===== src/rtl/cache_response_generator_if.sv =====
// Response-path bundle between the cache response generator and its neighbours:
// request-issue side, cache response side and per-requestor delivery side.
interface cache_response_generator_if #(
  parameter int NUM_MEMORY_REQUESTOR = 2,
  parameter int ID_WIDTH             = (NUM_MEMORY_REQUESTOR > 1) ? $clog2(NUM_MEMORY_REQUESTOR) : 1,
  parameter int DATA_WIDTH           = 32,
  parameter int COUNT_WIDTH          = 4
);
  logic                            req_issue_valid;
  logic [ID_WIDTH-1:0]             req_issue_id;
  logic                            id_fifo_full;
  logic                            cache_resp_valid;
  logic [DATA_WIDTH-1:0]           cache_resp_data;
  logic                            cache_resp_in_ready;
  logic [NUM_MEMORY_REQUESTOR-1:0] mem_resp_valid;
  logic [DATA_WIDTH-1:0]           mem_resp_data;
  logic [NUM_MEMORY_REQUESTOR-1:0] mem_resp_ready;
  logic                            resp_done;
  logic [COUNT_WIDTH-1:0]          outstanding_count;
  logic                            error_overflow;
  logic                            error_underflow;

  modport master (
    output req_issue_valid, req_issue_id, cache_resp_valid, cache_resp_data, mem_resp_ready,
    input  id_fifo_full, cache_resp_in_ready, mem_resp_valid, mem_resp_data, resp_done,
           outstanding_count, error_overflow, error_underflow
  );

  modport slave (
    input  req_issue_valid, req_issue_id, cache_resp_valid, cache_resp_data, mem_resp_ready,
    output id_fifo_full, cache_resp_in_ready, mem_resp_valid, mem_resp_data, resp_done,
           outstanding_count, error_overflow, error_underflow
  );
endinterface


===== src/rtl/cache_response_generator.sv =====
// In-order cache response router: pairs each response with the oldest queued requestor ID.
// Response at cycle N is offered at N+2 and held until that requestor's ready; upstream throttled by id_fifo_full / cache_resp_in_ready.

// Generic FIFO with combinational head and occupancy count; caller never pushes when full.
module cache_response_generator_fifo #(
  parameter int WIDTH       = 32,
  parameter int DEPTH       = 8,
  parameter int COUNT_WIDTH = $clog2(DEPTH + 1)
) (
  input  logic                   ap_clk,
  input  logic                   areset,
  input  logic                   push,
  input  logic [WIDTH-1:0]       push_dat,
  input  logic                   pop,
  output logic [WIDTH-1:0]       head_dat,
  output logic [COUNT_WIDTH-1:0] count
);
  localparam int PTR_WIDTH = (DEPTH > 1) ? $clog2(DEPTH) : 1;

  logic [WIDTH-1:0]     mem [DEPTH];
  logic [PTR_WIDTH-1:0] wr_ptr;
  logic [PTR_WIDTH-1:0] rd_ptr;

  always_ff @(posedge ap_clk or posedge areset) begin
    if (areset) begin
      wr_ptr <= '0;
      rd_ptr <= '0;
      count  <= '0;
    end else begin
      if (push) wr_ptr <= wr_ptr + 1'b1;
      if (pop)  rd_ptr <= rd_ptr + 1'b1;
      case ({push, pop})
        2'b10:   count <= count + 1'b1;
        2'b01:   count <= count - 1'b1;
        default: count <= count;
      endcase
    end
  end

  always_ff @(posedge ap_clk) begin
    if (push) mem[wr_ptr] <= push_dat;
  end

  assign head_dat = mem[rd_ptr];
endmodule

module cache_response_generator #(
  parameter int NUM_MEMORY_REQUESTOR = 2,
  parameter int ID_WIDTH             = (NUM_MEMORY_REQUESTOR > 1) ? $clog2(NUM_MEMORY_REQUESTOR) : 1,
  parameter int DATA_WIDTH           = 32,
  parameter int FIFO_DEPTH           = 8,
  parameter int COUNT_WIDTH          = $clog2(FIFO_DEPTH + 1)
) (
  input logic                       ap_clk,
  input logic                       areset,
  cache_response_generator_if.slave bus
);
  typedef enum logic [1:0] {RESP_RESET, RESP_IDLE, RESP_SEND, RESP_DONE} resp_state_t;

  localparam logic [COUNT_WIDTH-1:0] DEPTH_FULL = COUNT_WIDTH'(FIFO_DEPTH);
  localparam logic [COUNT_WIDTH-1:0] DEPTH_M1   = COUNT_WIDTH'(FIFO_DEPTH - 1);

  resp_state_t                     state, state_nxt;
  logic [COUNT_WIDTH-1:0]          id_count, dat_count;
  logic [ID_WIDTH-1:0]             id_head, held_id;
  logic [DATA_WIDTH-1:0]           dat_head, held_dat;
  logic                            id_full_q, in_rdy_q, err_ovf_q, err_udf_q;
  logic                            id_push, dat_push, pop, hs, id_invalid;
  logic [NUM_MEMORY_REQUESTOR-1:0] held_onehot;

  assign id_push     = bus.req_issue_valid && !id_full_q;
  assign dat_push    = bus.cache_resp_valid && in_rdy_q;
  assign pop         = (state == RESP_IDLE || state == RESP_DONE) && id_count != '0 && dat_count != '0;
  assign held_onehot = NUM_MEMORY_REQUESTOR'(1) << held_id;
  assign hs          = (state == RESP_SEND) && !id_invalid && ((bus.mem_resp_ready & held_onehot) != '0);

  // An out-of-range ID can only exist when the requestor count is not a power of two.
  if ((1 << ID_WIDTH) != NUM_MEMORY_REQUESTOR) begin : g_id_check
    localparam logic [ID_WIDTH:0] NUM_REQ = (ID_WIDTH + 1)'(NUM_MEMORY_REQUESTOR);
    assign id_invalid = ({1'b0, held_id} >= NUM_REQ);
  end else begin : g_id_ok
    assign id_invalid = 1'b0;
  end

  cache_response_generator_fifo #(.WIDTH(ID_WIDTH), .DEPTH(FIFO_DEPTH), .COUNT_WIDTH(COUNT_WIDTH)) u_id_fifo (
    .ap_clk(ap_clk), .areset(areset), .push(id_push), .push_dat(bus.req_issue_id),
    .pop(pop), .head_dat(id_head), .count(id_count)
  );

  cache_response_generator_fifo #(.WIDTH(DATA_WIDTH), .DEPTH(FIFO_DEPTH), .COUNT_WIDTH(COUNT_WIDTH)) u_dat_fifo (
    .ap_clk(ap_clk), .areset(areset), .push(dat_push), .push_dat(bus.cache_resp_data),
    .pop(pop), .head_dat(dat_head), .count(dat_count)
  );

  always_ff @(posedge ap_clk or posedge areset) begin
    if (areset) begin
      id_full_q <= 1'b0;
      in_rdy_q  <= 1'b0;
      err_ovf_q <= 1'b0;
      err_udf_q <= 1'b0;
    end else begin
      id_full_q <= (id_count == DEPTH_FULL && !pop) || (id_count == DEPTH_M1 && id_push && !pop);
      // Ready ignores a same-cycle pop, so it can never admit a push into a full FIFO.
      in_rdy_q  <= (dat_count < DEPTH_M1) || (dat_count == DEPTH_M1 && !dat_push);
      if ((bus.req_issue_valid && id_full_q) || (state == RESP_SEND && id_invalid)) err_ovf_q <= 1'b1;
      if (dat_push && id_count == '0 && !id_push) err_udf_q <= 1'b1;
    end
  end

  always_ff @(posedge ap_clk or posedge areset) begin
    if (areset) begin
      held_id  <= '0;
      held_dat <= '0;
    end else if (pop) begin
      held_id  <= id_head;
      held_dat <= dat_head;
    end
  end

  always_ff @(posedge ap_clk or posedge areset) begin
    if (areset) state <= RESP_RESET;
    else        state <= state_nxt;
  end

  always_comb begin
    state_nxt = state;
    case (state)
      RESP_RESET: state_nxt = RESP_IDLE;
      RESP_IDLE:  if (pop) state_nxt = RESP_SEND;
      RESP_SEND:  if (hs || id_invalid) state_nxt = RESP_DONE;
      RESP_DONE:  state_nxt = pop ? RESP_SEND : RESP_IDLE;
      default:    state_nxt = RESP_IDLE;
    endcase
  end

  always_comb begin
    bus.mem_resp_valid = '0;
    bus.mem_resp_data  = '0;
    bus.resp_done      = 1'b0;
    if (state == RESP_SEND && !id_invalid) begin
      bus.mem_resp_valid = held_onehot;
      bus.mem_resp_data  = held_dat;
    end
    if (state == RESP_DONE) bus.resp_done = 1'b1;
  end

  assign bus.id_fifo_full        = id_full_q;
  assign bus.cache_resp_in_ready = in_rdy_q;
  assign bus.outstanding_count   = id_count;
  assign bus.error_overflow      = err_ovf_q;
  assign bus.error_underflow     = err_udf_q;
endmodule


===== src/flat_wrapper.sv =====
// flat-port wrapper written by rule: the top's interface ports become plain ports
module cache_response_generator_flat 
#(
  parameter int NUM_MEMORY_REQUESTOR = 2,
  parameter int ID_WIDTH             = (NUM_MEMORY_REQUESTOR > 1) ? $clog2(NUM_MEMORY_REQUESTOR) : 1,
  parameter int DATA_WIDTH           = 32,
  parameter int FIFO_DEPTH           = 8,
  parameter int COUNT_WIDTH          = $clog2(FIFO_DEPTH + 1)
)
  (ap_clk, areset, bus_req_issue_valid, bus_req_issue_id, bus_cache_resp_valid, bus_cache_resp_data, bus_mem_resp_ready, bus_id_fifo_full, bus_cache_resp_in_ready, bus_mem_resp_valid, bus_mem_resp_data, bus_resp_done, bus_outstanding_count, bus_error_overflow, bus_error_underflow);
  cache_response_generator_if #(.NUM_MEMORY_REQUESTOR(NUM_MEMORY_REQUESTOR), .ID_WIDTH(ID_WIDTH), .DATA_WIDTH(DATA_WIDTH), .COUNT_WIDTH(COUNT_WIDTH)) bus_i ();
  input logic ap_clk;
  input logic areset;
  input wire logic [$bits(bus_i.req_issue_valid)-1:0] bus_req_issue_valid;
  input wire logic [$bits(bus_i.req_issue_id)-1:0] bus_req_issue_id;
  input wire logic [$bits(bus_i.cache_resp_valid)-1:0] bus_cache_resp_valid;
  input wire logic [$bits(bus_i.cache_resp_data)-1:0] bus_cache_resp_data;
  input wire logic [$bits(bus_i.mem_resp_ready)-1:0] bus_mem_resp_ready;
  output wire logic [$bits(bus_i.id_fifo_full)-1:0] bus_id_fifo_full;
  output wire logic [$bits(bus_i.cache_resp_in_ready)-1:0] bus_cache_resp_in_ready;
  output wire logic [$bits(bus_i.mem_resp_valid)-1:0] bus_mem_resp_valid;
  output wire logic [$bits(bus_i.mem_resp_data)-1:0] bus_mem_resp_data;
  output wire logic [$bits(bus_i.resp_done)-1:0] bus_resp_done;
  output wire logic [$bits(bus_i.outstanding_count)-1:0] bus_outstanding_count;
  output wire logic [$bits(bus_i.error_overflow)-1:0] bus_error_overflow;
  output wire logic [$bits(bus_i.error_underflow)-1:0] bus_error_underflow;
  assign bus_i.req_issue_valid = bus_req_issue_valid;
  assign bus_i.req_issue_id = bus_req_issue_id;
  assign bus_i.cache_resp_valid = bus_cache_resp_valid;
  assign bus_i.cache_resp_data = bus_cache_resp_data;
  assign bus_i.mem_resp_ready = bus_mem_resp_ready;
  assign bus_id_fifo_full = bus_i.id_fifo_full;
  assign bus_cache_resp_in_ready = bus_i.cache_resp_in_ready;
  assign bus_mem_resp_valid = bus_i.mem_resp_valid;
  assign bus_mem_resp_data = bus_i.mem_resp_data;
  assign bus_resp_done = bus_i.resp_done;
  assign bus_outstanding_count = bus_i.outstanding_count;
  assign bus_error_overflow = bus_i.error_overflow;
  assign bus_error_underflow = bus_i.error_underflow;
  cache_response_generator #(.NUM_MEMORY_REQUESTOR(NUM_MEMORY_REQUESTOR), .ID_WIDTH(ID_WIDTH), .DATA_WIDTH(DATA_WIDTH), .FIFO_DEPTH(FIFO_DEPTH), .COUNT_WIDTH(COUNT_WIDTH)) u_core (.ap_clk(ap_clk), .areset(areset), .bus(bus_i));
endmodule

===== config.mk =====
export PLATFORM = asap7
export DESIGN_NAME = cache_response_generator_flat
export DESIGN_NICKNAME = d
export VERILOG_FILES = /design/src/rtl/cache_response_generator_if.sv /design/src/rtl/cache_response_generator.sv /design/src/flat_wrapper.sv
export SDC_FILE = /design/constraint.sdc
export NUM_CORES = 1
export LEC_CHECK = 0
export ABC_CLOCK_PERIOD_IN_PS = 340
export BUFFER_PORTS_ARGS = -buffer_cell BUFx2_ASAP7_75t_R
export CAP_MARGIN = 25
export CORE_MARGIN = 1.2
export CORE_UTILIZATION = 25
export CORNER = BC
export DETAILED_ROUTE_END_ITERATION = 12
export SYNTH_ARGS = -nofsm -noshare
export SYNTH_HDL_FRONTEND = slang
export SYNTH_SLANG_ARGS = --single-unit

===== constraint.sdc =====
# times in ps, capacitances in fF
create_clock -name ap_clk -period 340 [get_ports ap_clk]
set_input_delay 17 -clock ap_clk [delete_from_list [all_inputs] [get_ports ap_clk]]
set_output_delay 17 -clock ap_clk [all_outputs]
set_load 5 [all_outputs]

===== asap7_excerpts/config.mk =====
# Excerpt of asap7/config.mk
# A value set with ?= is a default, which the design's own settings replace.
export DONT_USE_CELLS          = *x1p*_ASAP7* *xp*_ASAP7*
export DONT_USE_CELLS          += SDF* ICG*
export IO_PLACER_H             ?= M4
export IO_PLACER_V             ?= M5
export PLACE_DENSITY ?= 0.60
export MIN_ROUTING_LAYER       ?= M2
export MIN_CLK_ROUTING_LAYER   ?= M4
export MAX_ROUTING_LAYER       ?= M7

===== asap7_excerpts/tech.lef =====
# Excerpt of asap7/lef/asap7_tech_1x_201209.lef
LAYER M2
  TYPE ROUTING ;
  DIRECTION HORIZONTAL ;
  WIDTH 0.018 ;
  PITCH 0.045 0.036 ;
END M2
LAYER M3
  TYPE ROUTING ;
  DIRECTION VERTICAL ;
  PITCH 0.036 ;
  WIDTH 0.018 ;
END M3
LAYER M4
  TYPE ROUTING ;
  DIRECTION HORIZONTAL ;
  PITCH 0.048 ;
  WIDTH 0.024 ;
END M4
LAYER M5
  TYPE ROUTING ;
  DIRECTION VERTICAL ;
  PITCH 0.048 ;
  WIDTH 0.024 ;
END M5
LAYER M6
  TYPE ROUTING ;
  DIRECTION HORIZONTAL ;
  PITCH 0.064 ;
  WIDTH 0.032 ;
END M6
LAYER M7
  TYPE ROUTING ;
  DIRECTION VERTICAL ;
  PITCH 0.064 ;
  WIDTH 0.032 ;
  TYPE ROUTING ;
  DIRECTION VERTICAL ;
END M7
# Excerpt of asap7/lef/asap7sc7p5t_28_R_1x_220121a.lef
SITE asap7sc7p5t
  CLASS CORE ;
  SIZE 0.054 BY 0.270 ;
END asap7sc7p5t

===== asap7_excerpts/setRC.tcl =====
# Excerpt of asap7/setRC.tcl
# Resistance in kohm and capacitance in fF, per um of wire. Final timing uses extracted values instead.
set_layer_rc -layer M2 -resistance 4.62311E-02 -capacitance 1.84542E-01
set_layer_rc -layer M3 -resistance 3.63251E-02 -capacitance 1.53955E-01
set_layer_rc -layer M4 -resistance 2.03083E-02 -capacitance 1.89434E-01
set_layer_rc -layer M5 -resistance 1.93005E-02 -capacitance 1.71593E-01
set_layer_rc -layer M6 -resistance 1.18619E-02 -capacitance 1.76146E-01
set_layer_rc -layer M7 -resistance 1.25311E-02 -capacitance 1.47030E-01
set_wire_rc -signal -resistance 3.23151E-02 -capacitance 1.73323E-01
set_wire_rc -clock -resistance 5.13971E-02 -capacitance 1.44549E-01

===== asap7_excerpts/cells.lib =====
/* Parts of the Liberty data used for synthesis and timing (excerpt, values as in the source).
   Cells: for some kinds of gate, the type with the most instances after synthesis of run 1. It also
   covers part of the worst setup path after synthesis of run 1. Some of that path's arcs have their
   delay table, in full. The other tables are samples, cut to their first index points. Units and
   nominal conditions, the same in each file, are given once. Everything else is left out. */
/* asap7/lib/NLDM/asap7sc7p5t_AO_RVT_FF_nldm_211120.lib.gz */
library (asap7sc7p5t_AO_RVT_FF_nldm_211120) {
  delay_model : table_lookup;
  capacitive_load_unit (1,ff);
  leakage_power_unit : "1pW";
  time_unit : "1ps";
  voltage_unit : "1V";
  nom_temperature : 0;
  nom_voltage : 0.77;
  operating_conditions (PVT_0P77V_0C) {
    process : 1;
    temperature : 0;
    voltage : 0.77;
  }
  lu_table_template (delay_template_7x7_x1) {
    variable_1 : input_net_transition;
    variable_2 : total_output_net_capacitance;
  }
  cell (AO21x1_ASAP7_75t_R) {
    area : 0.08748;
    leakage_power () {
      value : 82.0151;
    }
    pin (Y) {
      direction : output;
      function : "(A1 * A2) + (B)";
      timing () {
        related_pin : "A2";
        timing_sense : positive_unate;
        timing_type : combinational;
        cell_rise (delay_template_7x7_x1) {
          index_1 ("5, 10, 20, 40, 80, 160, 320");
          index_2 ("0.72, 1.44, 2.88, 5.76, 11.52, 23.04, 46.08");
          values ( \
            "12.3905, 14.6609, 18.7278, 26.4243, 41.5564, 71.7318, 132", \
            "13.773, 16.0403, 20.1113, 27.8128, 42.9539, 73.1253, 133.401", \
            "15.9433, 18.2661, 22.3658, 30.0145, 45.1426, 75.31, 135.583", \
            "18.6427, 20.9522, 25.113, 32.9493, 48.1292, 78.3025, 138.572", \
            "22.2918, 24.644, 28.7704, 36.5386, 51.8416, 82.3442, 142.557", \
            "26.7957, 29.3292, 33.5759, 41.3537, 56.4963, 86.8103, 147.537", \
            "31.6977, 34.6586, 39.2014, 47.1008, 62.3716, 92.7601, 153.257" \
          );
        }
      }
    }
    pin (A1) {
      direction : input;
      capacitance : 0.620008;
    }
    pin (A2) {
      direction : input;
      capacitance : 0.634173;
    }
    pin (B) {
      direction : input;
      capacitance : 0.634463;
    }
  }
}
/* asap7/lib/NLDM/asap7sc7p5t_SIMPLE_RVT_FF_nldm_211120.lib.gz */
library (asap7sc7p5t_SIMPLE_RVT_FF_nldm_250407) {
  lu_table_template (delay_template_7x7) {
    variable_1 : input_net_transition;
    variable_2 : total_output_net_capacitance;
  }
  power_lut_template (power_template_7x7) {
    variable_1 : input_transition_time;
    variable_2 : total_output_net_capacitance;
  }
  cell (NAND2x1_ASAP7_75t_R) {
    area : 0.08748;
    cell_leakage_power : 73.0228;
    leakage_power () {
      value : 73.0228;
    }
    pin (Y) {
      direction : output;
      function : "(!A) + (!B)";
      internal_power () {
        related_pin : "B";
        rise_power (power_template_7x7) {
          index_1 ("5, 10");
          index_2 ("0.72, 1.44, 2.88");
          values ( \
            "0.258992, 0.283162, 0.305277", \
            "0.236216, 0.257186, 0.281577" \
          );
        }
      }
    }
    pin (A) {
      direction : input;
      capacitance : 1.07898;
    }
    pin (B) {
      direction : input;
      capacitance : 1.08055;
    }
  }
  cell (NOR2x1_ASAP7_75t_R) {
    area : 0.08748;
    cell_leakage_power : 45.8729;
    leakage_power () {
      value : 45.8729;
    }
    pin (Y) {
      direction : output;
      function : "(!A * !B)";
    }
    pin (A) {
      direction : input;
      capacitance : 1.08944;
    }
    pin (B) {
      direction : input;
      capacitance : 1.10419;
    }
  }
  cell (NOR3x1_ASAP7_75t_R) {
    area : 0.16038;
    pin (Y) {
      direction : output;
      function : "(!A * !B * !C)";
      timing () {
        related_pin : "C";
        timing_sense : negative_unate;
        timing_type : combinational;
        cell_fall (delay_template_7x7) {
          index_1 ("5, 10, 20, 40, 80, 160, 320");
          index_2 ("0.72, 1.44, 2.88, 5.76, 11.52, 23.04, 46.08");
          values ( \
            "9.46702, 11.3355, 14.909, 21.8087, 35.3605, 62.1878, 115.78", \
            "10.9553, 12.8397, 16.4296, 23.3485, 36.9095, 63.7837, 117.33", \
            "13.9144, 15.9371, 19.5794, 26.5266, 40.0999, 66.9701, 120.523", \
            "18.2195, 20.7894, 25.2913, 32.9213, 46.5685, 73.4591, 127.014", \
            "24.1915, 27.4813, 33.2726, 43.1563, 59.2209, 86.4875, 140.026", \
            "32.654, 36.8477, 44.2819, 57.0853, 78.0129, 111.281, 166.194", \
            "45.3002, 50.6553, 60.1457, 76.5479, 103.762, 147.212, 215.181" \
          );
        }
      }
    }
    pin (A) {
      direction : input;
      capacitance : 1.43523;
    }
    pin (B) {
      direction : input;
      capacitance : 1.39649;
    }
    pin (C) {
      direction : input;
      capacitance : 1.3572;
    }
  }
}
/* asap7/lib/NLDM/asap7sc7p5t_SEQ_RVT_FF_nldm_220123.lib */
library (asap7sc7p5t_SEQ_RVT_FF_nldm_220123) {
  power_lut_template (passive_power_template_7x1) {
    variable_1 : input_transition_time;
  }
  cell (DFFHQNx1_ASAP7_75t_R) {
    area : 0.2916;
    leakage_power () {
      value : 150.698;
    }
    pin (QN) {
      direction : output;
      function : "IQN";
    }
    pin (CLK) {
      direction : input;
      capacitance : 0.52201;
      internal_power () {
        when : "(!D * !QN)";
        fall_power (passive_power_template_7x1) {
          index_1 ("5, 10, 20");
          values ( \
            "0.729938, 0.724046, 0.718802" \
          );
        }
      }
    }
    pin (D) {
      direction : input;
      capacitance : 0.62135;
    }
    ff (IQN,IQNN) {
      clocked_on : "CLK";
      next_state : "!D";
    }
  }
}

Word level (Yosys, flattened, before mapping). Memories as Yosys holds them, arrays and structs flattened. A register that Yosys moved wholly into a read port is not among the register bits. Index checks and enable logic that the tools add are counted.

Register bits after elaboration: 26. Bits in latches: 0. RAM bits: 264. Bits in read-only memories: 0. Input bits: 39. Output and inout port bits: 43. Word-level logic and storage cells: 76. Memories: 2.

Memory list: u_core.u_dat_fifo.mem (depth 8, width 32, read ports 1, clocked after memory_dff 1, write ports 1, line cache_response_generator.sv:20) `logic [WIDTH-1:0] mem [DEPTH];`; u_core.u_id_fifo.mem (depth 8, width 1, read ports 1, clocked after memory_dff 1, write ports 1, line cache_response_generator.sv:20).

$add $sub $neg: 8. Multiply operators: 0. Divide/modulo/power cells: 0. $lt $le $gt $ge: 1. Eq/ne operators: 12. Shift operators: 1. Muxes and demuxes: 13. Bitwise logic cells: 1. Reductions and logical operators: 27.

Operators with widths (count): two-way mux 32 bit (1); case mux 4 bit (2 select lines) (2); adder 3 x 1 -> 3 bit, second input constant (4); logical AND 1 bit (12); adder 4 x 1 -> 4 bit, second input constant (2); equality test 2 bit, second input constant (4); equality test 4 x 3 -> 1 bit, second input constant (2); two-way mux 2 bit (4); case mux 2 bit (4 select lines) (1); nonzero test 4 bit (2); subtractor 4 x 1 -> 4 bit, second input constant (2); equality test 2 x 1 -> 1 bit, second input constant (3); nonzero test 2 bit (3); two-way mux 1 bit (5); equality test 4 bit, second input constant (1); zero test 1 bit (4); zero test 4 bit (1); less-than comparator 4 x 3 -> 1 bit, second input constant (1); inequality test 2 x 1 -> 1 bit, second input constant (2); logical OR 1 bit (3); AND 2 bit (1); zero test 2 bit (1); AND reduction 2 bit (1); left shift 1 x 1 -> 2 bit, first input constant (1).

Logic depth before layout (Yosys ltp). Gate-level depths: netlist of run 1.

Depth after elaboration: 7. Depth in mapped cells: 9. Depth with buffers taken out: 8.

Modules after synthesis. From an unflattened synthesis of run 1, not the netlist that was laid out.

Cells, all modules: 1661. Area total of the unflattened synthesis: 217.475 sq um.

Modules (own cells, without submodules): cache_response_generator_fifo (u_core.u_dat_fifo) (instances 1, cells an instance 1342, area each 172.481 sq um, sequential area each 78.440 sq um); cache_response_generator (instances 1, cells an instance 221, area each 31.041 sq um, sequential area each 14.784 sq um); cache_response_generator_fifo (u_core.u_id_fifo) (instances 1, cells an instance 98, area each 13.953 sq um, sequential area each 6.124 sq um).

Worst setup path after synthesis of run 1. Ideal clock, no wire load.

Kind: reg2reg. Start point: reg u_core.u_dat_fifo.count[3]. End point: reg u_core.u_id_fifo.count[1]. Setup time: 14.8 ps. Arrival time: 245.1 ps. Required time: 325.2 ps. Slack: 80.1 ps. Stages on the path, launching flop included: 9. Path buffers: 1. Period minus slack after synthesis: 259.9 ps. Path through: DFFASRHQNx1 AND4x2 NOR3x1 BUFx4f AND2x2 FAx1 NAND2x1 AO21x1 OA211x2.

Longest elaborated chain between the ends: 4. Elaborated cells between the ends (all ways): 6. Those cells by class: eq/ne (2); mux (1); reduce/logical (3).

Ends and longest elaborated chain: start, declared (line cache_response_generator.sv:16) `output logic [COUNT_WIDTH-1:0] count`; start signal, assigned (line cache_response_generator.sv:33) `2'b10: count <= count + 1'b1;`; start signal, assigned (line cache_response_generator.sv:34) `2'b01: count <= count - 1'b1;`; start signal, assigned (line cache_response_generator.sv:35) `default: count <= count;`; nonzero test 4 bit (*) (line cache_response_generator.sv:73) `assign pop = (state == RESP_IDLE || state == RESP_DONE) && id_count != '0 && dat_count != '0;`; logical AND 1 bit (*) (line cache_response_generator.sv:73); equality test 2 x 1 -> 1 bit or equality test 2 bit (tied branches) (line cache_response_generator.sv:32) `case ({push, pop})`; case mux 4 bit (2 select lines) or nonzero test 2 bit (tied branches); end signal, assigned (line cache_response_generator.sv:33); end signal, assigned (line cache_response_generator.sv:34); end signal, assigned (line cache_response_generator.sv:35); end, declared (line cache_response_generator.sv:16).

Every way passes the cells marked *; elsewhere a longest branch is shown, timed or not. A chain may end at the register's enable or synchronous reset.

Worst setup path after layout of run 1.
Start point: reg u_core.state[0]. End point: out bus_mem_resp_data[4].

Longest elaborated chain between the ends: 2.

Ends and longest elaborated chain: start, declared (line cache_response_generator.sv:63) `resp_state_t state, state_nxt;`; start signal, assigned (line cache_response_generator.sv:122) `else state <= state_nxt;`; equality test 2 bit (line cache_response_generator.sv:140) `if (state == RESP_SEND && !id_invalid) begin`; two-way mux 32 bit (line cache_response_generator.sv:140); end, declared (line flat_wrapper.sv:22) `output wire logic [$bits(bus_i.mem_resp_data)-1:0] bus_mem_resp_data;`.

No other way between the ends.

The excerpt's cells in the synthesized netlist of run 1.
Cells by type: NAND2x1 (count 338, total area 29.568 sq um); DFFHQNx1 (count 264, total area 76.982 sq um); NOR2x1 (count 263, total area 23.007 sq um); AO21x1 (count 233, total area 20.383 sq um); NOR3x1 (count 2, total area 0.321 sq um); other types (28) (count 433, total area 65.479 sq um); all cells (count 1533, total area 215.740 sq um).

Cell delays on the worst setup path before layout of run 1. Ideal clock, no wire load.

Kind: reg2reg. Clock arrival at the launching flip-flop: 0.0 ps.

Arc by arc: DFFASRHQNx1 (pins CLK to QN, edges rise to rise, slew at the input 0.0 ps, fanout 5, load 4.58 fF, cell delay 50.5 ps, arrival at the output 50.5 ps); AND4x2 (pins A to Y, edges rise to rise, slew at the input 37.1 ps, fanout 4, load 3.59 fF, cell delay 36.4 ps, arrival at the output 86.9 ps); NOR3x1 (pins C to Y, edges rise to fall, slew at the input 19.1 ps, fanout 5, load 4.19 fF, cell delay 22.4 ps, arrival at the output 109.4 ps); BUFx4f (pins A to Y, edges fall to fall, slew at the input 30.4 ps, fanout 10, load 8.66 fF, cell delay 24.1 ps, arrival at the output 133.5 ps); AND2x2 (pins B to Y, edges fall to fall, slew at the input 14.7 ps, fanout 1, load 1.65 fF, cell delay 17.4 ps, arrival at the output 150.9 ps); FAx1 (pins CI to SN, edges fall to fall, slew at the input 8.0 ps, fanout 2, load 2.09 fF, cell delay 44.4 ps, arrival at the output 195.3 ps); NAND2x1 (pins A to Y, edges fall to rise, slew at the input 43.1 ps, fanout 1, load 0.63 fF, cell delay 16.6 ps, arrival at the output 211.9 ps); AO21x1 (pins A2 to Y, edges rise to rise, slew at the input 17.0 ps, fanout 1, load 0.45 fF, cell delay 14.4 ps, arrival at the output 226.3 ps); OA211x2 (pins C to Y, edges rise to rise, slew at the input 6.5 ps, fanout 1, load 0.62 fF, cell delay 18.8 ps, arrival at the output 245.1 ps).

Arrival time: 245.1 ps. Required time: 325.2 ps. Slack: 80.1 ps.

==> metrics, run 1 <==
outcome finished, final reports clean; FMAX 3270 MHz; IO Count 82; Comb pwr share 46.4%; root buffer cell BUFx8; asr flop ratio synth 18.3%; Initial DRC Count 286; Startpoint Class flop; warnings from Yosys 1; Post-Syn Instances 1533; Power Internal 0.00547 W; Cell Rows 108; Slew @ Worst Pin 260 ps; die area 1010 sq um; postcts setup bufs 0; Ant. Diodes 0; H-tree level count 1; Slew Viols, Final 0; Initial Util 25.2%; Hold-fix buffers, CTS 144; Worst Hold Class primary input to flop; Data required, critical path 323 ps; Crit path arrival time 288 ps; R2R Setup Slk 53 ps; DR vias 14500; TritonCTS Buffers 18; switching part of the total 36.6%; pin count of the biggest net entering global routing 75; worst skew pair latency 69 ps; endpoints failing hold 0; Port Buf Inserts 81; TritonCTS clock tree done; Static Leak 140 nW; crit-path max FO 14; Detailed Route WL 4770 microns; reg2reg start u_core.u_id_fifo.count[3]; CTS clk-pin slew, worst paths 21 ps; post-synthesis sequential area ratio 46.0%; critical path class flop to output pin; Setup crit end bus_mem_resp_data[4]; Yosys top cell area share 35.7%; Reg power frac 40.4%; first-pass GRT wire length 7210 microns; count leader, synth NAND2x1; synth top area cells DFFHQNx1 (36%), NAND2x1 (14%), NOR2x1 (11%); most frequent cells after synthesis NAND2x1 (338), DFFHQNx1 (264), NOR2x1 (263); die width 31.8 microns; Area growth, synth to finish 13.8%; Slowest-stage cell, CP NAND2x1; Residual DRC 0; Min Clock Period, post-route 305 ps; reg-to-reg critical path endpoint u_core.u_id_fifo.count[1]; worst vdd ir 8.91 mV; hpwl dp 2930 microns; Post-DRT Antenna Nets 0; CTS max path bufs 3; total grt overflow 0; Yosys top cell by area DFFHQNx1; setup TNS 0 ps; Cells after DPL 1864; core region area 855 sq um; Clock power frac 13.2%; CP Cell Sequence NAND2x1 -> BUFx3 -> NOR2x1 -> BUFx2; Clock Skew 6.88 ps; Post-Layout Cell Count 2040; routed wl M4 351 microns; Post-CTS Resized 0; mapped cell area 216 sq um; drt pass-1 iters 4; WL per Instance 2.34 microns; pwr dens 35200 nW/um^2; vias per inst 7.09; net switching power 0.00317 W; Final Net Count 1798; Max-Cap Viols 0; fraction of layout cells with a size suffix above 1 27.2%; M3 wire len 2230 microns; vias in the first global route 13300; Synth Register Bits 323; Reg2Reg Depth 7; Avg Cell Area, Syn 0.141 sq um; final period utilization 89.8%; Max transition margin 18.6%; All-Layer GR Usage 5.52%; ys flop type DFFHQNx1; Clock Sinks 323; Setup crit start u_core.state[0]; RSZ-0062 raised after global routing no; CP max stage delay 65 ps; final setup violation count 0; die height 31.8 microns; Cell variety after synth 33; Worst setup EP type output pin; DRT M2 WL 2070 microns; gpl congestion 0.542
-- worst max-delay path: cells and delay by family, from the launching register on --
| family | cells | cell delay, ps |
|---|---|---|
| flip-flops | 1 | 65 |
| AND/OR/NAND/NOR | 2 | 78 |
| buffers and inverters | 2 | 63 |
-- metal layers --
metal  track usage [%]  vias to the layer above  part of all wire, %
M1                   -                     5547                    -
M5               0.983                        0                  2.5
M3                11.0                      688                   47
M6                   0                        0                    0
M2                13.9                     8142                   43
M7                   0                        -                    0
M4               0.910                       94                  7.4
-- cell usage in the layout (no fill, tap or decap), types with 2 or more instances in the layout --
| cell type | synthesis | final |
|---|---|---|
| BUFx12 | 0 | 3 |
| DFFHQNx1 | 264 | 264 |
| TIEHIx1 | 1 | 59 |
| NAND2x1 | 338 | 338 |
| AO33x2 | 64 | 64 |
| DFFASRHQNx1 | 59 | 59 |
| BUFx24 | 0 | 2 |
| FAx1 | 2 | 2 |
| INVx3 | 0 | 2 |
| AND4x1 | 6 | 6 |
| AO31x2 | 3 | 3 |
| AND5x2 | 0 | 7 |
| OR4x1 | 9 | 9 |
| XNOR2x2 | 15 | 15 |
| AND3x1 | 7 | 7 |
| OA31x2 | 32 | 32 |
| OA211x2 | 7 | 7 |
| BUFx6f | 22 | 17 |
| BUFx16f | 0 | 17 |
| BUFx2 | 60 | 230 |
| NOR2x1 | 263 | 263 |
| AOI21x1 | 2 | 2 |
| OA21x2 | 41 | 41 |
| BUFx8 | 0 | 3 |
| AND2x2 | 12 | 12 |
| OAI21x1 | 2 | 2 |
| AO21x1 | 233 | 233 |
| OR3x1 | 6 | 6 |
| INVx1 | 32 | 31 |
| BUFx3 | 32 | 20 |
| OR5x1 | 4 | 3 |
| NOR3x1 | 2 | 2 |
-- power by group through the flow --
stage	sequential (W)	combinational [W]	clock, W
detailed placement	0.00354	0.00385	0
floorplan	0.00343	0.00347	0
global route	0.00354	0.00417	0.00119
CTS	0.00349	0.00400	0.00116
global placement	0.00353	0.00383	0
finish	0.00349	0.00401	0.00114
-- worst min path at each step --
stage / startpoint / cells after the start / slack (ps) / end
6_report: bus_cache_resp_data[22] / 5 / 5 / u_core.u_dat_fifo.mem[4][22]
5_1_grt: bus_cache_resp_data[19] / 5 / 5 / u_core.u_dat_fifo.mem[5][19]
4_1_cts: bus_cache_resp_data[19] / 5 / 2 / u_core.u_dat_fifo.mem[4][19]
3_5_place_dp: bus_req_issue_valid / 2 / 34 / u_core.bus.error_overflow
3_3_place_gp: bus_req_issue_valid / 2 / 34 / u_core.bus.error_overflow
2_1_floorplan: bus_req_issue_valid / 1 / 19 / u_core.bus.error_overflow
-- metrics by stage --
| step | utilization [%] | worst slack [ps] | cell area [sq um] | hold slack, ps | total power (W) |
|---|---|---|---|---|---|
| 2_1_floorplan | - | 80.1 | 218 | 19.3 | 0.00691 |
| 3_3_place_gp | 26.5 | 59.5 | 227 | 33.5 | 0.00736 |
| 3_5_place_dp | 26.6 | 57.3 | 227 | 34.2 | 0.00739 |
| 4_1_cts | 28.7 | 28.2 | 246 | 2.48 | 0.00865 |
| 5_1_grt | 28.7 | 17.9 | 246 | 5.20 | 0.00890 |
| 6_report | 28.7 | 34.6 | 246 | 4.69 | 0.00864 |
-- cell families after synthesis --
| group | share of synthesized area [%] |
|---|---|
| AOI/OAI and AO/OA | 20.0 |
| xor gates and xnor gates | 1.12 |
| adders and majority gates | 0.189 |
| buffers and inverters | 5.65 |
| DFF | 46.0 |
| other | 0.0203 |
| and+or+nand+nor | 26.9 |
-- flip-flops by register name (all words and copies together) (netlist names), 2 cells and up --
name,cells
u_core.u_id_fifo.wr_ptr,3
u_core.held_dat,32
u_core.u_dat_fifo.rd_ptr,3
u_core.u_dat_fifo.wr_ptr,3
u_core.state,2
u_core.u_dat_fifo.mem,256
u_core.u_dat_fifo.count,4
u_core.u_id_fifo.count,4
u_core.u_id_fifo.rd_ptr,3
u_core.u_id_fifo.mem,8
-- layout make-up --
class | count | area (sq um)
tie cells | 59 | 2.58
inverters | 33 | 1.50
clock inverters | 3 | 0.262
repair buffers | 263 | 21.0
flip-flops and latches | 323 | 99.3
multi-input cells | 1059 | 105
clock buffers | 29 | 7.60
well taps | 271 | 7.90
fillers | 3715 | 609
Power figures use the tool's default switching activity.
==> inputs of run 2 (changes only) <==
--- a/config.mk
+++ b/config.mk
@@ -11,6 +11,7 @@
 export CORE_MARGIN = 1.2
 export CORE_UTILIZATION = 25
 export CORNER = BC
+export CTS_BUF_LIST = BUFx4_ASAP7_75t_R BUFx8_ASAP7_75t_R
 export DETAILED_ROUTE_END_ITERATION = 12
 export SYNTH_ARGS = -nofsm -noshare
 export SYNTH_HDL_FRONTEND = slang
==> metrics, run 2 (same netlist as run 1, synthesis figures left out) <==
outcome finished, final reports clean (unchanged); WHS Path Cells 4 (was 5); Regs by FF count u_core.u_dat_fifo.mem (256), u_core.held_dat (32), u_core.u_id_fifo.mem (8) (unchanged); TritonCTS clock tree done (unchanged); Min Clock Period, post-route 303 ps (was 305 ps); Biggest register u_core.u_dat_fifo.mem (unchanged); Detailed Route WL 4810 microns (was 4770 microns); pwr dens 35300 nW/um^2 (was 35200 nW/um^2); max reg flops 256 (unchanged); total grt overflow 0 (unchanged); fraction of layout cells with a size suffix above 1 28.7% (was 27.2%); WL per Instance 2.31 microns (was 2.34 microns); commonest non-fill, non-tap cell in the layout NAND2x1 (unchanged); Crit path arrival time 286 ps (was 288 ps); Worst setup EP type output pin (unchanged); Post-DRT Antenna Nets 0 (unchanged); H-tree level count 2 (was 1); endpoints failing hold 0 (unchanged); Data required, critical path 323 ps (about the same); first-pass GRT wire length 7310 microns (was 7210 microns); Worst Hold Path EP u_core.u_dat_fifo.mem[4][24] (was u_core.u_dat_fifo.mem[4][22]); Clock Sinks 323 (unchanged); core region area 855 sq um (unchanged); Worst Hold Class primary input to flop (unchanged); Post-CTS Resized 0 (unchanged); All-Layer GR Usage 5.64% (was 5.52%); die width 31.8 microns (unchanged); Initial DRC Count 287 (was 286); hpwl dp 2930 microns (unchanged); worst vdd ir 8.33 mV (was 8.91 mV); CTS clk-pin slew, worst paths 12 ps (was 21 ps); CTS max path bufs 3 (unchanged); drt pass-1 iters 4 (unchanged); critical path class flop to output pin (unchanged); Core Util, Final 29.0% (was 28.7%); Ant. Diodes 0 (unchanged); FMAX 3300 MHz (was 3270 MHz); Static Leak 141 nW (was 140 nW); vias per inst 6.97 (was 7.09); Initial Util 25.2% (unchanged); setup TNS 0 ps (unchanged); TritonCTS Buffers 39 (was 18); Slew Viols, Final 0 (unchanged); Port Buf Inserts 81 (unchanged); Clock Skew 5.04 ps (was 6.88 ps); Area growth, synth to finish 15.0% (was 13.8%); die height 31.8 microns (unchanged); final setup violation count 0 (unchanged); Hold Path Origin bus_cache_resp_data[24] (was bus_cache_resp_data[22]); Cell Rows 108 (unchanged); root buffer cell BUFx8 (unchanged); gpl congestion 0.542 (unchanged); Residual DRC 0 (unchanged); Max-Cap Viols 0 (unchanged); die area 1010 sq um (unchanged); reg2reg start u_core.u_id_fifo.count[3] (unchanged); vias in the first global route 13400 (was 13300); most frequent cells in the layout NAND2x1 (338), DFFHQNx1 (264), NOR2x1 (263) (unchanged); RSZ-0062 raised after global routing no (unchanged); pin count of the biggest net entering global routing 75 (unchanged); IO Count 82 (unchanged); Max transition margin 47.6% (was 18.6%); final period utilization 89.0% (was 89.8%); R2R Setup Slk 54 ps (was 53 ps); reg-to-reg critical path endpoint u_core.u_id_fifo.count[1] (unchanged); Reg2Reg Depth 7 (unchanged); Startpoint Class flop (unchanged); Final Net Count 1817 (was 1798); crit-path max FO 14 (unchanged); Slew @ Worst Pin 168 ps (was 260 ps); worst skew pair latency 64 ps (was 69 ps); DR vias 14500 (about the same)
[run 2: cell types whose count changed in the layout (fill, tap and decap cells not counted), moves of 2 or more]
cell / delta
BUFx8: +45
BUFx16f: -16
BUFx2: -7
BUFx24: -2
BUFx4: +16
INVx2: +5
BUFx12: -3
[run 2: worst max-delay path by stage]
stage / startpoint / end / slack (ps) / cells past startpoint
after detailed placement: u_core.u_id_fifo.count[3] / u_core.u_id_fifo.count[1] / 57 / 7
final: u_core.state[0] / bus_mem_resp_data[4] / 37 / 4
after floorplan: u_core.u_dat_fifo.count[3] / u_core.u_id_fifo.count[1] / 80 / 8
after global routing: u_core.state[0] / bus_mem_resp_data[0] / 21 / 4
after CTS: u_core.state[0] / bus_mem_resp_data[0] / 29 / 4
after global placement: u_core.u_dat_fifo.count[3] / u_core.u_id_fifo.count[1] / 59 / 7
[run 2: metrics by stage]
stage | std cells | hold WS (ps) | setup slack (ps) | total power, W | area, sq um
finish | 2078 | 5.30 | 37.4 | 0.00877 | 248
global route | 2078 | 3.23 | 20.9 | 0.00906 | 248
CTS | 2078 | 2.39 | 29.3 | 0.00879 | 248
detailed placement | 1864 | 34.2 | 57.3 | 0.00739 | 227
global placement | 1863 | 33.5 | 59.5 | 0.00736 | 227
floorplan | 1591 | 19.3 | 80.1 | 0.00691 | 218
[run 2: power by group]
| group | internal [W] | switching [W] | leakage [nW] |
|---|---|---|---|
| Sequential | 0.00280 | 0.000696 | 47.4 |
| Clock | 0.000754 | 0.000526 | 8.88 |
| Combinational | 0.00204 | 0.00196 | 84.6 |
[run 2: layout make-up]
cell class                      instances  area, sq um
Multi-Input combinational cell       1059          105
Sequential cell                       323         99.3
Inverter                               33         1.50
Timing Repair Buffer                  261         20.8
Clock buffer                           64         10.0
Tie cell                               59         2.58
Clock inverter                          8        0.554
Fill cell                            3713          607
Tap cell                              271         7.90
[run 2: per-layer routing]
metal	wire, microns	up-vias	share of wire (%)	GRT usage (%)
M7	0	-	0	0
M5	143	0	3.0	1.29
M1	-	5604	-	-
M6	0	0	0	0
M2	2060	8088	43	13.9
M4	369	118	7.7	1.16
M3	2240	678	47	11.1
[run 2: timing repair]
item	CTS	global route
hold endpoints to repair	287	0
hold buffers	142	0
setup buffers	0	0
[run 2: worst max-delay path, stage by stage, from the launching register on]
cell and delay, ps:
DFFASRHQNx1 64, NAND2x1 66, BUFx3 42, NOR2x1 13, BUFx2 22
==> inputs of run 3 (changes only) <==
--- a/config.mk
+++ b/config.mk
@@ -6,7 +6,7 @@
 export NUM_CORES = 1
 export LEC_CHECK = 0
 export ABC_CLOCK_PERIOD_IN_PS = 340
-export BUFFER_PORTS_ARGS = -buffer_cell BUFx2_ASAP7_75t_R
+export BUFFER_PORTS_ARGS = -buffer_cell BUFx3_ASAP7_75t_R
 export CAP_MARGIN = 25
 export CORE_MARGIN = 1.2
 export CORE_UTILIZATION = 25
==> metrics, run 3 (same netlist as run 1, synthesis figures left out) <==
worst vdd ir 7.11 mV (was 8.33 mV); Max-Cap Viols 0 (unchanged); DRT M2 WL 2080 microns (was 2060 microns); Initial Util 25.2% (unchanged); Cells after DPL 1858 (was 1864); total grt overflow 0 (unchanged); core region area 855 sq um (unchanged); drt pass-1 iters 4 (unchanged); vias per inst 7.07 (was 6.97); vias in the first global route 13500 (was 13400); Port Buf Inserts 81 (unchanged); Regs by FF count u_core.u_dat_fifo.mem (256), u_core.held_dat (32), u_core.u_id_fifo.mem (8) (unchanged); M3 wire len 2290 microns (was 2240 microns); WL per Instance 2.35 microns (was 2.31 microns); power after layout 0.00882 W (was 0.00877 W); die width 31.8 microns (unchanged); Setup crit start u_core.u_id_fifo.count[3] (was u_core.state[0]); Residual DRC 0 (unchanged); Ant. Diodes 0 (unchanged); first-pass GRT wire length 7360 microns (was 7310 microns); Final Net Count 1814 (was 1817); hpwl dp 2970 microns (was 2930 microns); crit-path max FO 14 (unchanged); pwr dens 35400 nW/um^2 (was 35300 nW/um^2); Cell Rows 108 (unchanged); pin count of the biggest net entering global routing 65 (was 75); Static Leak 143 nW (was 141 nW); Slew @ Worst Pin 159 ps (was 168 ps); Worst Hold Class primary input to flop (unchanged); Clock Skew 5.08 ps (was 5.04 ps); Initial DRC Count 341 (was 287); max reg flops 256 (unchanged); critical path class flop to flop (was flop to output pin); FMAX 3480 MHz (was 3300 MHz); setup TNS 0 ps (unchanged); gpl congestion 0.542 (about the same); CP Cell Sequence AND4x1 -> NOR3x1 -> AND2x2 -> FAx1 -> NAND2x1 -> AO21x1 -> OA211x2 (was NAND2x1 -> BUFx3 -> NOR2x1 -> BUFx2); final period utilization 84.4% (was 89.0%); CTS max path bufs 3 (unchanged); Filler cells 3704 (was 3713); routed wl M4 364 microns (was 369 microns); Max transition margin 50.3% (was 47.6%); die height 31.8 microns (unchanged); All-Layer GR Usage 5.68% (was 5.64%); Post-Layout Cell Count 2074 (was 2078); hold slack 10.6 ps (was 5.30 ps); DR vias 14700 (was 14500); Min Clock Period, post-route 287 ps (was 303 ps); Area growth, synth to finish 15.6% (was 15.0%); worst skew pair latency 65 ps (was 64 ps); Worst setup EP type flop (was output pin); Slew Viols, Final 0 (unchanged); CTS clk-pin slew, worst paths 12 ps (about the same); final setup violation count 0 (unchanged); reg2reg start u_core.u_id_fifo.count[3] (unchanged); Post-DRT Antenna Nets 0 (unchanged); Clock Sinks 323 (unchanged); outcome finished, final reports clean (unchanged); Biggest register u_core.u_dat_fifo.mem (unchanged); RSZ-0062 raised after global routing no (unchanged); post-route cell area 249 sq um (was 248 sq um); placed cell area 228 sq um (was 227 sq um); IO Count 82 (unchanged); Slowest-stage cell, CP DFFASRHQNx1 (was NAND2x1); endpoints failing hold 0 (unchanged); footprint of the multi-input gates 105 sq um (unchanged); postcts setup bufs 0 (unchanged); Reg area 99.3 sq um (unchanged); CP max stage delay 56 ps (was 66 ps); TritonCTS clock tree done (unchanged); TritonCTS Buffers 39 (unchanged); top sig layer M5 (unchanged); Crit path arrival time 338 ps (was 286 ps); commonest non-fill, non-tap cell in the layout NAND2x1 (unchanged); die area 1010 sq um (unchanged); Startpoint Class flop (unchanged); root buffer cell BUFx8 (unchanged); Detailed Route WL 4870 microns (was 4810 microns); Hold Path Origin bus_cache_resp_data[27] (was bus_cache_resp_data[24]); fraction of layout cells with a size suffix above 1 28.5% (was 28.7%); Data required, critical path 391 ps (was 323 ps); most frequent cells in the layout NAND2x1 (338), DFFHQNx1 (264), NOR2x1 (263) (unchanged); H-tree level count 2 (unchanged)
==> run 3: path summary, 6_finish.rpt <==
path	endpoint	slack, ps	depth (start not counted)
setup / recovery	u_core.u_id_fifo.count[1]	53	7
hold / removal	u_core.u_dat_fifo.mem[3][27]	11	5
setup reg to reg	u_core.u_id_fifo.count[1]	53	7
hold reg to reg	u_core.u_id_fifo.mem[5]	46	2
max in group asynchronous	u_core.held_dat[16]	250	5
min in group asynchronous	u_core.held_dat[12]	12	4
==> run 3: cell type report <==
type	instances	area share (%)
Clock inverter	5	0.158
Sequential cell	323	39.8
Clock buffer	66	4.13
Tap cell	271	3.17
Tie cell	59	1.03
Inverter	33	0.602
Multi-Input combinational cell	1059	42.3
Timing Repair Buffer	258	8.79
==> run 3: per-layer routing <==
metal | track usage [%] | vias to the layer above
M6 | 0 | 0
M4 | 1.24 | 136
M1 | - | 5597
M3 | 11.4 | 772
M5 | 1.29 | 0
M2 | 13.7 | 8148
M7 | 0 | -
==> run 3: worst max-delay path, delay by kind of cell, from the launching register on <==
kind	cells	cell delay (ps)
flops	1	56
compound gates	2	34
simple gates	4	133
fa+ha+maj	1	48
==> run 3: where the power goes <==
group / internal (W) / total [W] / switching, W
Combinational: 0.00207 / 0.00403 / 0.00196
Clock: 0.000772 / 0.00130 / 0.000528
Sequential: 0.00280 / 0.00349 / 0.000694
==> run 3: what timing repair did <==
item / CTS / global route
hold buffers: 144 / 0
endpoints found under the hold margin: 305 / 0
gates resized for setup: 0 / 0
==> run 3: metrics by stage <==
step | util, % | setup WS, ps
final | 29.2 | 52.9
after global routing | 29.2 | 44.6
after CTS | 29.1 | 55.0
after detailed placement | 26.6 | 57.2
after global placement | 26.6 | 59.3
after floorplan | - | 80.1
